**src/rtl/shift_reg_deserializer.sv**
```systemverilog
// Serial frame receiver: start bit, then WIDTH data bits MSB- or LSB-first,
// presented on a one-entry valid/ready buffer with a sticky overrun flag.
module shift_reg_deserializer #(
    parameter int WIDTH = 4
) (
    input  logic             clk,
    input  logic             rst_n,
    input  logic             sin,
    input  logic             sen,
    input  logic             dir,
    input  logic             sclr,
    output logic [WIDTH-1:0] dout,
    output logic             dvalid,
    input  logic             dready,
    output logic             busy,
    output logic             ovr,
    input  logic             ovr_clr
);

    localparam int CW = $clog2(WIDTH) + 1;

    typedef enum logic {
        IDLE = 1'b0,
        RECV = 1'b1
    } state_t;

    state_t            state_reg, state_next;
    logic [WIDTH-1:0]  sr_reg, sr_next, sr_shift;
    logic [CW-1:0]     count_reg, count_next;
    logic              dir_reg, dir_next;
    logic              post;
    logic [WIDTH-1:0]  dout_reg;
    logic              dvalid_reg;
    logic              ovr_reg;

    // Shifted word for the frame's latched direction: left inserts at bit 0, right at the MSB.
    genvar gi;
    generate
        for (gi = 0; gi < WIDTH; gi++) begin : g_shift
            if (gi == 0) begin : g_lsb
                assign sr_shift[gi] = dir_reg ? sr_reg[1] : sin;
            end else if (gi == WIDTH - 1) begin : g_msb
                assign sr_shift[gi] = dir_reg ? sin : sr_reg[WIDTH-2];
            end else begin : g_mid
                assign sr_shift[gi] = dir_reg ? sr_reg[gi+1] : sr_reg[gi-1];
            end
        end
    endgenerate

    always_comb begin
        state_next = state_reg;
        sr_next    = sr_reg;
        count_next = count_reg;
        dir_next   = dir_reg;
        post       = 1'b0;
        if (sclr) begin
            state_next = IDLE;
            count_next = '0;
        end else begin
            case (state_reg)
                IDLE: begin
                    if (sen && sin) begin
                        dir_next   = dir;
                        count_next = '0;
                        state_next = RECV;
                    end
                end
                RECV: begin
                    if (sen) begin
                        sr_next    = sr_shift;
                        count_next = count_reg + CW'(1);
                        if (count_reg == CW'(WIDTH - 1)) begin
                            state_next = IDLE;
                            post       = 1'b1;
                        end
                    end
                end
                default: state_next = IDLE;
            endcase
        end
    end

    always_ff @(posedge clk or negedge rst_n) begin
        if (!rst_n) begin
            state_reg <= IDLE;
            sr_reg    <= '0;
            count_reg <= '0;
            dir_reg   <= 1'b0;
        end else begin
            state_reg <= state_next;
            sr_reg    <= sr_next;
            count_reg <= count_next;
            dir_reg   <= dir_next;
        end
    end

    // A post on the same edge as an accept replaces the word instead of overrunning.
    always_ff @(posedge clk or negedge rst_n) begin
        if (!rst_n) begin
            dout_reg   <= '0;
            dvalid_reg <= 1'b0;
            ovr_reg    <= 1'b0;
        end else begin
            if (post && (!dvalid_reg || dready)) begin
                dout_reg   <= sr_shift;
                dvalid_reg <= 1'b1;
            end else if (dvalid_reg && dready) begin
                dvalid_reg <= 1'b0;
            end
            if (post && dvalid_reg && !dready) begin
                ovr_reg <= 1'b1;
            end else if (ovr_clr) begin
                ovr_reg <= 1'b0;
            end
        end
    end

    assign dout   = dout_reg;
    assign dvalid = dvalid_reg;
    assign ovr    = ovr_reg;
    assign busy   = (state_reg == RECV);

endmodule
```
**config.mk**
```make
export PLATFORM = asap7
export DESIGN_NAME = shift_reg_deserializer
export DESIGN_NICKNAME = d
export VERILOG_FILES = /design/src/rtl/shift_reg_deserializer.sv
export SDC_FILE = /design/constraint.sdc
export NUM_CORES = 1
export LEC_CHECK = 0
export BUFFER_PORTS_ARGS = -buffer_cell BUFx2_ASAP7_75t_R
export CORE_MARGIN = 0.5
export CORE_UTILIZATION = 45
export CORNER = TC
export CTS_CLUSTER_DIAMETER = 20
export DETAILED_ROUTE_END_ITERATION = 12
export HOLD_SLACK_MARGIN = 5.0
export PLACE_DENSITY = 0.69
export SLEW_MARGIN = 20
export SYNTH_ARGS = -nofsm -noshare
export SYNTH_HDL_FRONTEND = slang
export SYNTH_SLANG_ARGS = --single-unit
```
**constraint.sdc**
```tcl
# times in ps, capacitances in fF
create_clock -name clk -period 240 [get_ports clk]
set_input_delay 48 -clock clk [delete_from_list [all_inputs] [get_ports clk]]
set_output_delay 48 -clock clk [all_outputs]
set_load 5 [all_outputs]
```
==> results of run 1 <==
==> final cells by class <==
| type | count | area share |
|---|---|---|
| Clock buffer | 4 | 0.0285 |
| Multi-Input combinational cell | 50 | 0.341 |
| Inverter | 16 | 0.0522 |
| Sequential cell | 15 | 0.384 |
| Tap cell | 36 | 0.0709 |
| Tie cell | 15 | 0.0443 |
| Timing Repair Buffer | 16 | 0.0797 |
==> layer usage <==
layer | up-vias | wire length [µm]
M6 | 0 | 0
M7 | - | 0
M1 | 327 | -
M5 | 0 | 5
M2 | 407 | 68
M4 | 14 | 16
M3 | 44 | 81
==> synth_stat cells <==
cell type / instances
NAND2x1: 7
AND2x2: 3
OA211x2: 2
BUFx3: 1
INVx1: 15
OR4x1: 2
OA21x2: 4
AND3x1: 8
AND4x1: 2
NOR2x1: 3
AO21x1: 4
DFFASRHQNx1: 15
INVx6: 1
AND5x2: 1
OR2x2: 2
AOI21x1: 6
BUFx2: 1
OR5x1: 1
OR3x1: 3
OAI21x1: 1
TIEHIx1: 1
OAI22x1: 1
BUFx6f: 1
==> worst reg2reg max path, delay by kind of cell (launching register included) <==
kind	cells	stage delay, ps
buf+inv	1	23
compound gates	1	19
simple gates	2	73
flops	1	78
==> stage by stage <==
stage	hold slack [ps]	instances	total power (µW)	cell area [µm²]	setup WS, ps
after global routing	6.59	152	177	14.8	15.1
after detailed placement	56.9	147	119	14.3	27.3
after floorplan	26.8	99	112	12.5	36.1
after global placement	56.6	147	118	14.3	27.9
after CTS	8.08	152	172	14.8	19.8
final	9.01	152	171	14.8	20.4
==> final timing paths <==
path	cells past startpoint	to	from	slack, ps
hold / removal	2	ovr	ovr_clr	9
setup reg to reg	4	ovr	count_reg[0]	27
min in group asynchronous	2	count_reg[0]	rst_n	19
hold reg to reg	1	ovr	ovr	55
max in group asynchronous	2	dout[0]	rst_n	201
setup / recovery	2	busy	busy	20
==> power by group <==
part / internal [µW] / switching, µW / leakage (µW)
combinational: 19.3 / 20.7 / 0.00721
clock: 30.3 / 23.9 / 0.000512
sequential: 68.9 / 8.16 / 0.00262
total: 118 / 52.8 / 0.0103
==> logic make-up after synthesis <==
group                  count (synthesis)
AND/OR/NAND/NOR                       32
buffers and inverters                 19
AO/OA/AOI/OAI                         18
flip-flops                            15
other                                  1
==> repair_timing <==
action / in CTS / in global routing
endpoints found under the hold margin: 7 / 0
resized for setup: 0 / 0
hold buffers: 1 / 0
==> results.yml, run 1 <==
timing:
  skew_ps: 3.31
  fin_crit_sh: 0.915
  hold_violations: 0
  max_freq_ghz: 4.55
  relSlewSlack: 0.796
  setup_tns_ps: 0
  grt_setup_unrepaired: "false"
  drv_slew: 0
  fin_crit_ps: 220
  worstMarginPinSlew_ps: 65.4
  finalSetupViolCount: 0
placement:
  dpl.hpwl_um: 139
  gp_congestion: 0.519
  port_buffers: 14
clock_tree:
  htreeDepth: 1
  cts-buffers-inserted: 3
  cts_tree: "built"
  cts.sinks: 15
  root_buffer: "BUFx2"
  post-cts-setup-buffers: 0
  clk_pin_slew_ps: 27
  clock_latency_ps: 43
  clockBufferDepth: 2
critical_path:
  worstSetupStartpointType: "flop"
  path_buf_inv: 2
  cp-end-kind: "output port"
  crit_family: "flip-flops"
  critPathArrivalTime_ps: 172
  required_ps: 192
  cp_cell_sequence: "INVx6 > BUFx2"
  cpMaxStageDelayCell: "DFFASRHQNx1"
  crit_fanout: 7
  path_class: "reg2out"
  slowest_delay_ps: 81
logic_synthesis:
  avgSynthCellArea_um2: 0.139
  synth_comb_area_leader: "simple AND/OR/NAND/NOR gates"
  synth_top_area_frac: 0.480
  netlist_top_cells_area: "DFFASRHQNx1, AND3x1, AOI21x1"
  synth_xor_area_frac: 0
  ys_ff_latch: 15
  synth_area_um2: 11.9
  synthCells: 85
  synth-simple-area-share: 0.261
  yosys_warnings: 1
  synthAdderAreaFrac: 0
  ys_seq_area_frac: 0.480
  synth_top_cell_by_area: "DFFASRHQNx1"
  ys_types: 23
  synth_compound_area_frac: 0.165
run:
  maxCapViolCount: 0
layout:
  regArea_um2: 5.69
  final_common_cell: "BUFx2"
  nFillCells: 147
  syn2layout_area_growth_pct: 25.0
  nets: 125
  final_cell_mix: "BUFx2, INVx1, DFFASRHQNx1, TIEHIx1, AND3x1"
  num_antenna_cells: 0
  post-route-util: 0.600
  drive_gt1_frac: 0.284
  multi_input_area_um2: 5.04
detailed_routing:
  first_pass_iters: 2
  vias: 792
  antenna_left: 0
  detail_route.iter0.violations: 9
  via_per_inst: 5.21
  drc: 0
  routed_wl_um: 171
  wl_per_cell_um: 1.13
die:
  die-area_um2: 37.6
  die_y_um: 6.13
  die_w_um: 6.13
  io_pins: 15
  core.rowCount: 18
  core_um2: 24.7
  initial_core_util: 0.481
global_route:
  grt_pass1_wl_um: 298
  gr-usage-m4: 0.0225
  use_m3: 0.127
  use_m2: 0.155
  grt_pass1_vias: 741
  grt_overflow: 0
  busiest_layer: "M2"
  grtUsageTotal: 0.0667
  grt_max_degree: 16
power_and_ir_drop:
  powerDensity_nw_per_um2: 11600
  power.leakage_uw: 0.0103
  vdd_drop_max_mv: 4.98
worst_hold_path:
  hp-class: "in2reg"
run_status:
  status: "complete, no violations"
Power figures use the tool's default switching activity.
==> run 2, diff against run 1 <==
Settings changed: ABC_AREA from default to 1, CORE_UTILIZATION 45 to 25, PLACE_DENSITY 0.69 to 0.45, REMOVE_ABC_BUFFERS from default to 1.
==> run 2 against run 1 <==
  * Global-route usage decreased by 2.4 points
  * Total power up 36%
  * Fmax down 5.4%
  * Clock skew rose by 0.45 ps
  * Largest cell class is now multi-input combinational cells
==> results.yml, run 2 <==
power_and_ir_drop:
  powerDensity_nw_per_um2: 14300
  power_switching_uw: 88.0
  sw_frac_of_total: 0.377
  internal_power_uw: 146
  vdd_drop_max_mv: 2.45
  p_clk_frac: 0.236
  power.leakage_uw: 0.0102
  p_seq_frac: 0.430
  combPwrFrac: 0.333
logic_synthesis:
  synth_top_cell_by_area: "DFFASRHQNx1"
  yosys_warnings: 1
  ys_seq_area_frac: 0.449
  ys.flop_type: "DFFASRHQNx1"
  ys_types: 20
  netlist_top_cells_area: "DFFASRHQNx1, OAI21x1, NAND2x2"
  synth_compound_area_frac: 0.175
  synthAdderAreaFrac: 0
  synth_top_area_frac: 0.449
  ys_ff_latch: 15
  synthCells: 84
  synth-simple-area-share: 0.309
  async_flop_share: 1.00
  avgSynthCellArea_um2: 0.151
  yosys-top-cells-count: "DFFASRHQNx1, INVx1, NAND2x1, OAI21x1"
  post-synth-top-count-cell: "DFFASRHQNx1"
  synth_comb_area_leader: "simple AND/OR/NAND/NOR gates"
  synth_xor_area_frac: 0
  synth_area_um2: 12.7
critical_path:
  cp-startpoint: "busy"
  worstSetupStartpointType: "flop"
  cp-end-kind: "output port"
  crit_fanout: 4
  rrSetupSlack_ps: 31
  required_ps: 192
  r2r.worst_path.cells: 4
  critPathArrivalTime_ps: 184
  path_class: "reg2out"
  rr_startpoint: "count_reg[0]"
  reg2reg_to: "dout[2]"
layout:
  fin_cells: 169
  nFillCells: 235
  syn2layout_area_growth_pct: 28.9
  regArea_um2: 5.69
  drive_gt1_frac: 0.350
  multi_input_area_um2: 6.12
  num_antenna_cells: 0
  nets: 126
  final_common_cell: "BUFx2"
  final_cell_mix: "BUFx2, DFFASRHQNx1, TIEHIx1"
detailed_routing:
  drc: 0
  routed_wl_um: 195
  via_per_inst: 4.65
  first_pass_iters: 2
  vias: 786
  wl_per_cell_um: 1.15
  antenna_left: 0
  detail_route.iter0.violations: 10
global_route:
  grt_pass1_vias: 781
  grt_pass1_wl_um: 351
  grt_max_degree: 16
  grtUsageTotal: 0.0422
  grt_overflow: 0
timing:
  fin_crit_sh: 0.967
  drv_slew: 0
  finalSetupViolCount: 0
  fin_crit_ps: 232
  relSlewSlack: 0.720
  skew_ps: 3.76
  grt_setup_unrepaired: "false"
  worstMarginPinSlew_ps: 89.5
  max_freq_ghz: 4.31
  setup_tns_ps: 0
  hold_violations: 0
run_status:
  status: "complete, no violations"
die:
  core.rowCount: 26
  io_pins: 15
  die-area_um2: 65.8
  die_w_um: 8.11
  core_um2: 49.7
  initial_core_util: 0.255
  die_y_um: 8.11
clock_tree:
  clockBufferDepth: 2
  cts.sinks: 15
  htreeDepth: 1
  clock_latency_ps: 44
  clk_pin_slew_ps: 30
  cts_tree: "built"
  cts_resized: 0
  root_buffer: "BUFx2"
  cts-buffers-inserted: 3
placement:
  gp_congestion: 0.507
  place_inst: 164
  dpl.hpwl_um: 161
  port_buffers: 14
worst_hold_path:
  min_path_cells: 2
  hp-class: "in2reg"
  min_to: "ovr"
  min_from: "ovr_clr"
run:
  maxCapViolCount: 0
## run 2: cell types whose count changed after synthesis, moves of 3 or more
| cell | delta |
|---|---|
| AND3x1 | -8 |
| AO21x1 | +3 |
| AOI21x1 | -5 |
| INVx1 | -7 |
| INVx2 | +5 |
| NAND2x2 | +6 |
| NAND3x1 | +4 |
| NOR2x1 | +4 |
| NOR2x2 | +3 |
| OAI21x1 | +7 |
| OR3x1 | -3 |
## run 2: cells by family after synthesis
family          after synthesis
simple gates                 32
compound gates               21
flops                        15
buf+inv                      15
other cells                   1
## run 2: how the worst max path moves through the flow
stage | end | slack [ps] | depth (start not counted)
2_1_floorplan | dout[0] | 31 | 4
3_3_place_gp | dout[1] | 36 | 4
3_5_place_dp | dout[2] | 30 | 4
4_1_cts | busy | 7 | 2
5_1_grt | busy | 0.5 | 2
6_report | busy | 8 | 2
## run 2: power by group through the flow
stage               sequential, µW  combinational (µW)  clock [µW]
floorplan                      100                64.4           0
finish                         101                77.9        55.2
global placement               103                77.4           0
detailed placement             103                77.7           0
CTS                            101                78.1        56.0
global route                   103                82.4        58.1
## run 2: stage by stage
stage,setup WS [ps],hold slack (ps),util,area (µm²),total power (µW)
2_1_floorplan,30.9,26.8,-,13.2,165
3_3_place_gp,36.1,57.8,0.319,15.8,180
3_5_place_dp,30.1,57.8,0.319,15.8,181
4_1_cts,7.10,6.97,0.329,16.3,235
5_1_grt,0.513,5.61,0.329,16.3,243
6_report,7.83,7.68,0.329,16.3,234
## run 2: final cells by class
| class | instances | area share |
|---|---|---|
| multi-input combinational | 53 | 0.375 |
| sequential | 15 | 0.349 |
| tap | 52 | 0.0929 |
| timing repair buffer | 16 | 0.0724 |
| inverter | 14 | 0.0447 |
| tie | 15 | 0.0402 |
| clock buffer | 4 | 0.0259 |
## run 2: per-layer routing
metal | up-vias | global-route usage | routed length [µm]
M2 | 431 | 0.104 | 88
M4 | 8 | 0.0182 | 14
M5 | 0 | 0.00919 | 3
M7 | - | 0 | 0
M3 | 32 | 0.0754 | 90
M6 | 0 | 0 | 0
M1 | 315 | - | -
## run 2: what timing repair did
item / 4_1_cts / 5_1_grt
hold buffers: 1 / 0
hold endpoints to repair: 3 / 0
setup buffers: 0 / 0
## run 2: critical path: stages (launching register included)
cell and delay [ps]:
DFFASRHQNx1 91, INVx2 19, BUFx2 31
==> run 3, diff against run 2 <==
Settings changed: PLACE_DENSITY 0.45 to 0.42.
==> run 3 against run 2 <==
  * Die area is the same
  * Clock power up 1%
  * Critical path depth unchanged
  * Routed wire length grew 5.6%
  * Fmax fell by 0.11%
  * Sequential cell count unchanged
  * Register-to-register slack hardly changed
  * Cell area is 0.45% higher
  * Critical endpoint unchanged
  * First-iteration DRC count fell by 30%
  * Count of clock-buffer cells in the layout did not move
  * Clock skew is 0.091 ps lower
==> results.yml, run 3 (synthesized netlist as in run 2, its figures left out) <==
die:
  die_y_um: 8.11
  initial_core_util: 0.255
  die_w_um: 8.11
  die-area_um2: 65.8
  core_um2: 49.7
  io_pins: 15
  core.rowCount: 26
critical_path:
  worstSetupStartpointType: "flop"
  path_buf_inv: 2
  slowest_delay_ps: 91
  cpMaxStageDelayCell: "DFFASRHQNx1"
  crit_family: "flip-flops"
  cp-end-kind: "output port"
  crit_fanout: 4
  cp_cell_sequence: "INVx2 > BUFx2"
  required_ps: 192
  path_class: "reg2out"
  critPathArrivalTime_ps: 184
clock_tree:
  root_buffer: "BUFx2"
  cts-buffers-inserted: 3
  clock_latency_ps: 45
  post-cts-setup-buffers: 0
  cts.sinks: 15
  clk_pin_slew_ps: 30
  clockBufferDepth: 2
  cts_tree: "built"
  htreeDepth: 1
detailed_routing:
  drc: 0
  first_pass_iters: 2
  antenna_left: 0
  detail_route.iter0.violations: 7
  dr_wl_m3_um: 97
  wl_m4_um: 12
  via_per_inst: 4.73
  wl_m2_um: 89
  routed_wl_um: 206
  vias: 804
  wl_per_cell_um: 1.21
timing:
  grt_setup_unrepaired: "false"
  drv_slew: 0
  fin_crit_sh: 0.968
  max_freq_ghz: 4.30
  skew_ps: 3.67
  fin_crit_ps: 232
  finalSetupViolCount: 0
  setup_tns_ps: 0
  relSlewSlack: 0.712
  hold_violations: 0
  worstMarginPinSlew_ps: 92.3
layout:
  drive_gt1_frac: 0.356
  nFillCells: 249
  nets: 127
  num_antenna_cells: 0
  final_cell_mix: "BUFx2, DFFASRHQNx1, TIEHIx1"
  final_common_cell: "BUFx2"
  regArea_um2: 5.69
  multi_input_area_um2: 6.12
  fin_cells: 170
  syn2layout_area_growth_pct: 29.5
placement:
  gp_congestion: 0.481
  dpl.hpwl_um: 167
  port_buffers: 14
  place_inst: 164
global_route:
  grt_max_degree: 16
  grt_pass1_vias: 771
  grtUsageTotal: 0.0442
  grt_pass1_wl_um: 351
  grt_overflow: 0
power_and_ir_drop:
  powerDensity_nw_per_um2: 14300
  combPwrFrac: 0.333
  internal_power_uw: 146
  power.leakage_uw: 0.0103
  p_clk_frac: 0.239
  vdd_drop_max_mv: 2.15
  power_switching_uw: 88.9
  p_seq_frac: 0.428
  sw_frac_of_total: 0.379
run:
  maxCapViolCount: 0
worst_hold_path:
  hp-class: "in2async"
run_status:
  status: "complete, no violations"
-- run 3: timing repair --
action	CTS	global route
hold buffers	1	1
endpoints found under the hold margin	9	1
resized for setup	0	0
-- run 3: area by class of cell --
type	count	area share
tie cells	15	0.0400
well taps	52	0.0925
clock buffers	4	0.0258
repair buffers	17	0.0765
flip-flops and latches	15	0.347
inverters	14	0.0445
multi-input cells	53	0.374
-- run 3: metal layers --
metal  track usage  share of wire
M5          0.0157          0.024
M7               0              0
M4          0.0219          0.058
M3          0.0802           0.47
M6               0              0
M2           0.100           0.43
-- run 3: worst reg2reg max path: stages, from the launching register on --
cell	delay, ps
DFFASRHQNx1	84
NOR3x1	41
NAND2x2	36
OAI21x1	20
NAND2x2	15
-- run 3: per-stage QoR --
stage | setup WS [ps] | hold slack (ps) | utilization | cell area [µm²] | total power, µW
global route | 1.35 | 16.9 | 0.330 | 16.4 | 244
detailed placement | 31.8 | 58.3 | 0.319 | 15.8 | 181
global placement | 34.9 | 58.8 | 0.319 | 15.8 | 180
floorplan | 30.9 | 26.8 | - | 13.2 | 165
finish | 7.57 | 18.5 | 0.330 | 16.4 | 235
CTS | 6.42 | 5.69 | 0.329 | 16.3 | 237
-- run 3: final timing paths --
path	slack, ps	cells past startpoint	endpoint	from
setup / recovery	8	2	busy	busy
min in group clk	21	3	dir_reg	dir
setup reg to reg	31	4	dout[2]	count_reg[0]
hold reg to reg	58	1	ovr	ovr
max in group asynchronous	199	2	sr_reg[0]	rst_n
hold / removal	18	2	count_reg[0]	rst_n
-- run 3: power by group through the flow --
stage	registers, µW	logic, µW	clock network [µW]
global route	102	82.9	59.4
detailed placement	103	78.2	0
finish	101	78.3	56.0
CTS	101	78.6	57.6
global placement	103	77.9	0
floorplan	100	64.4	0
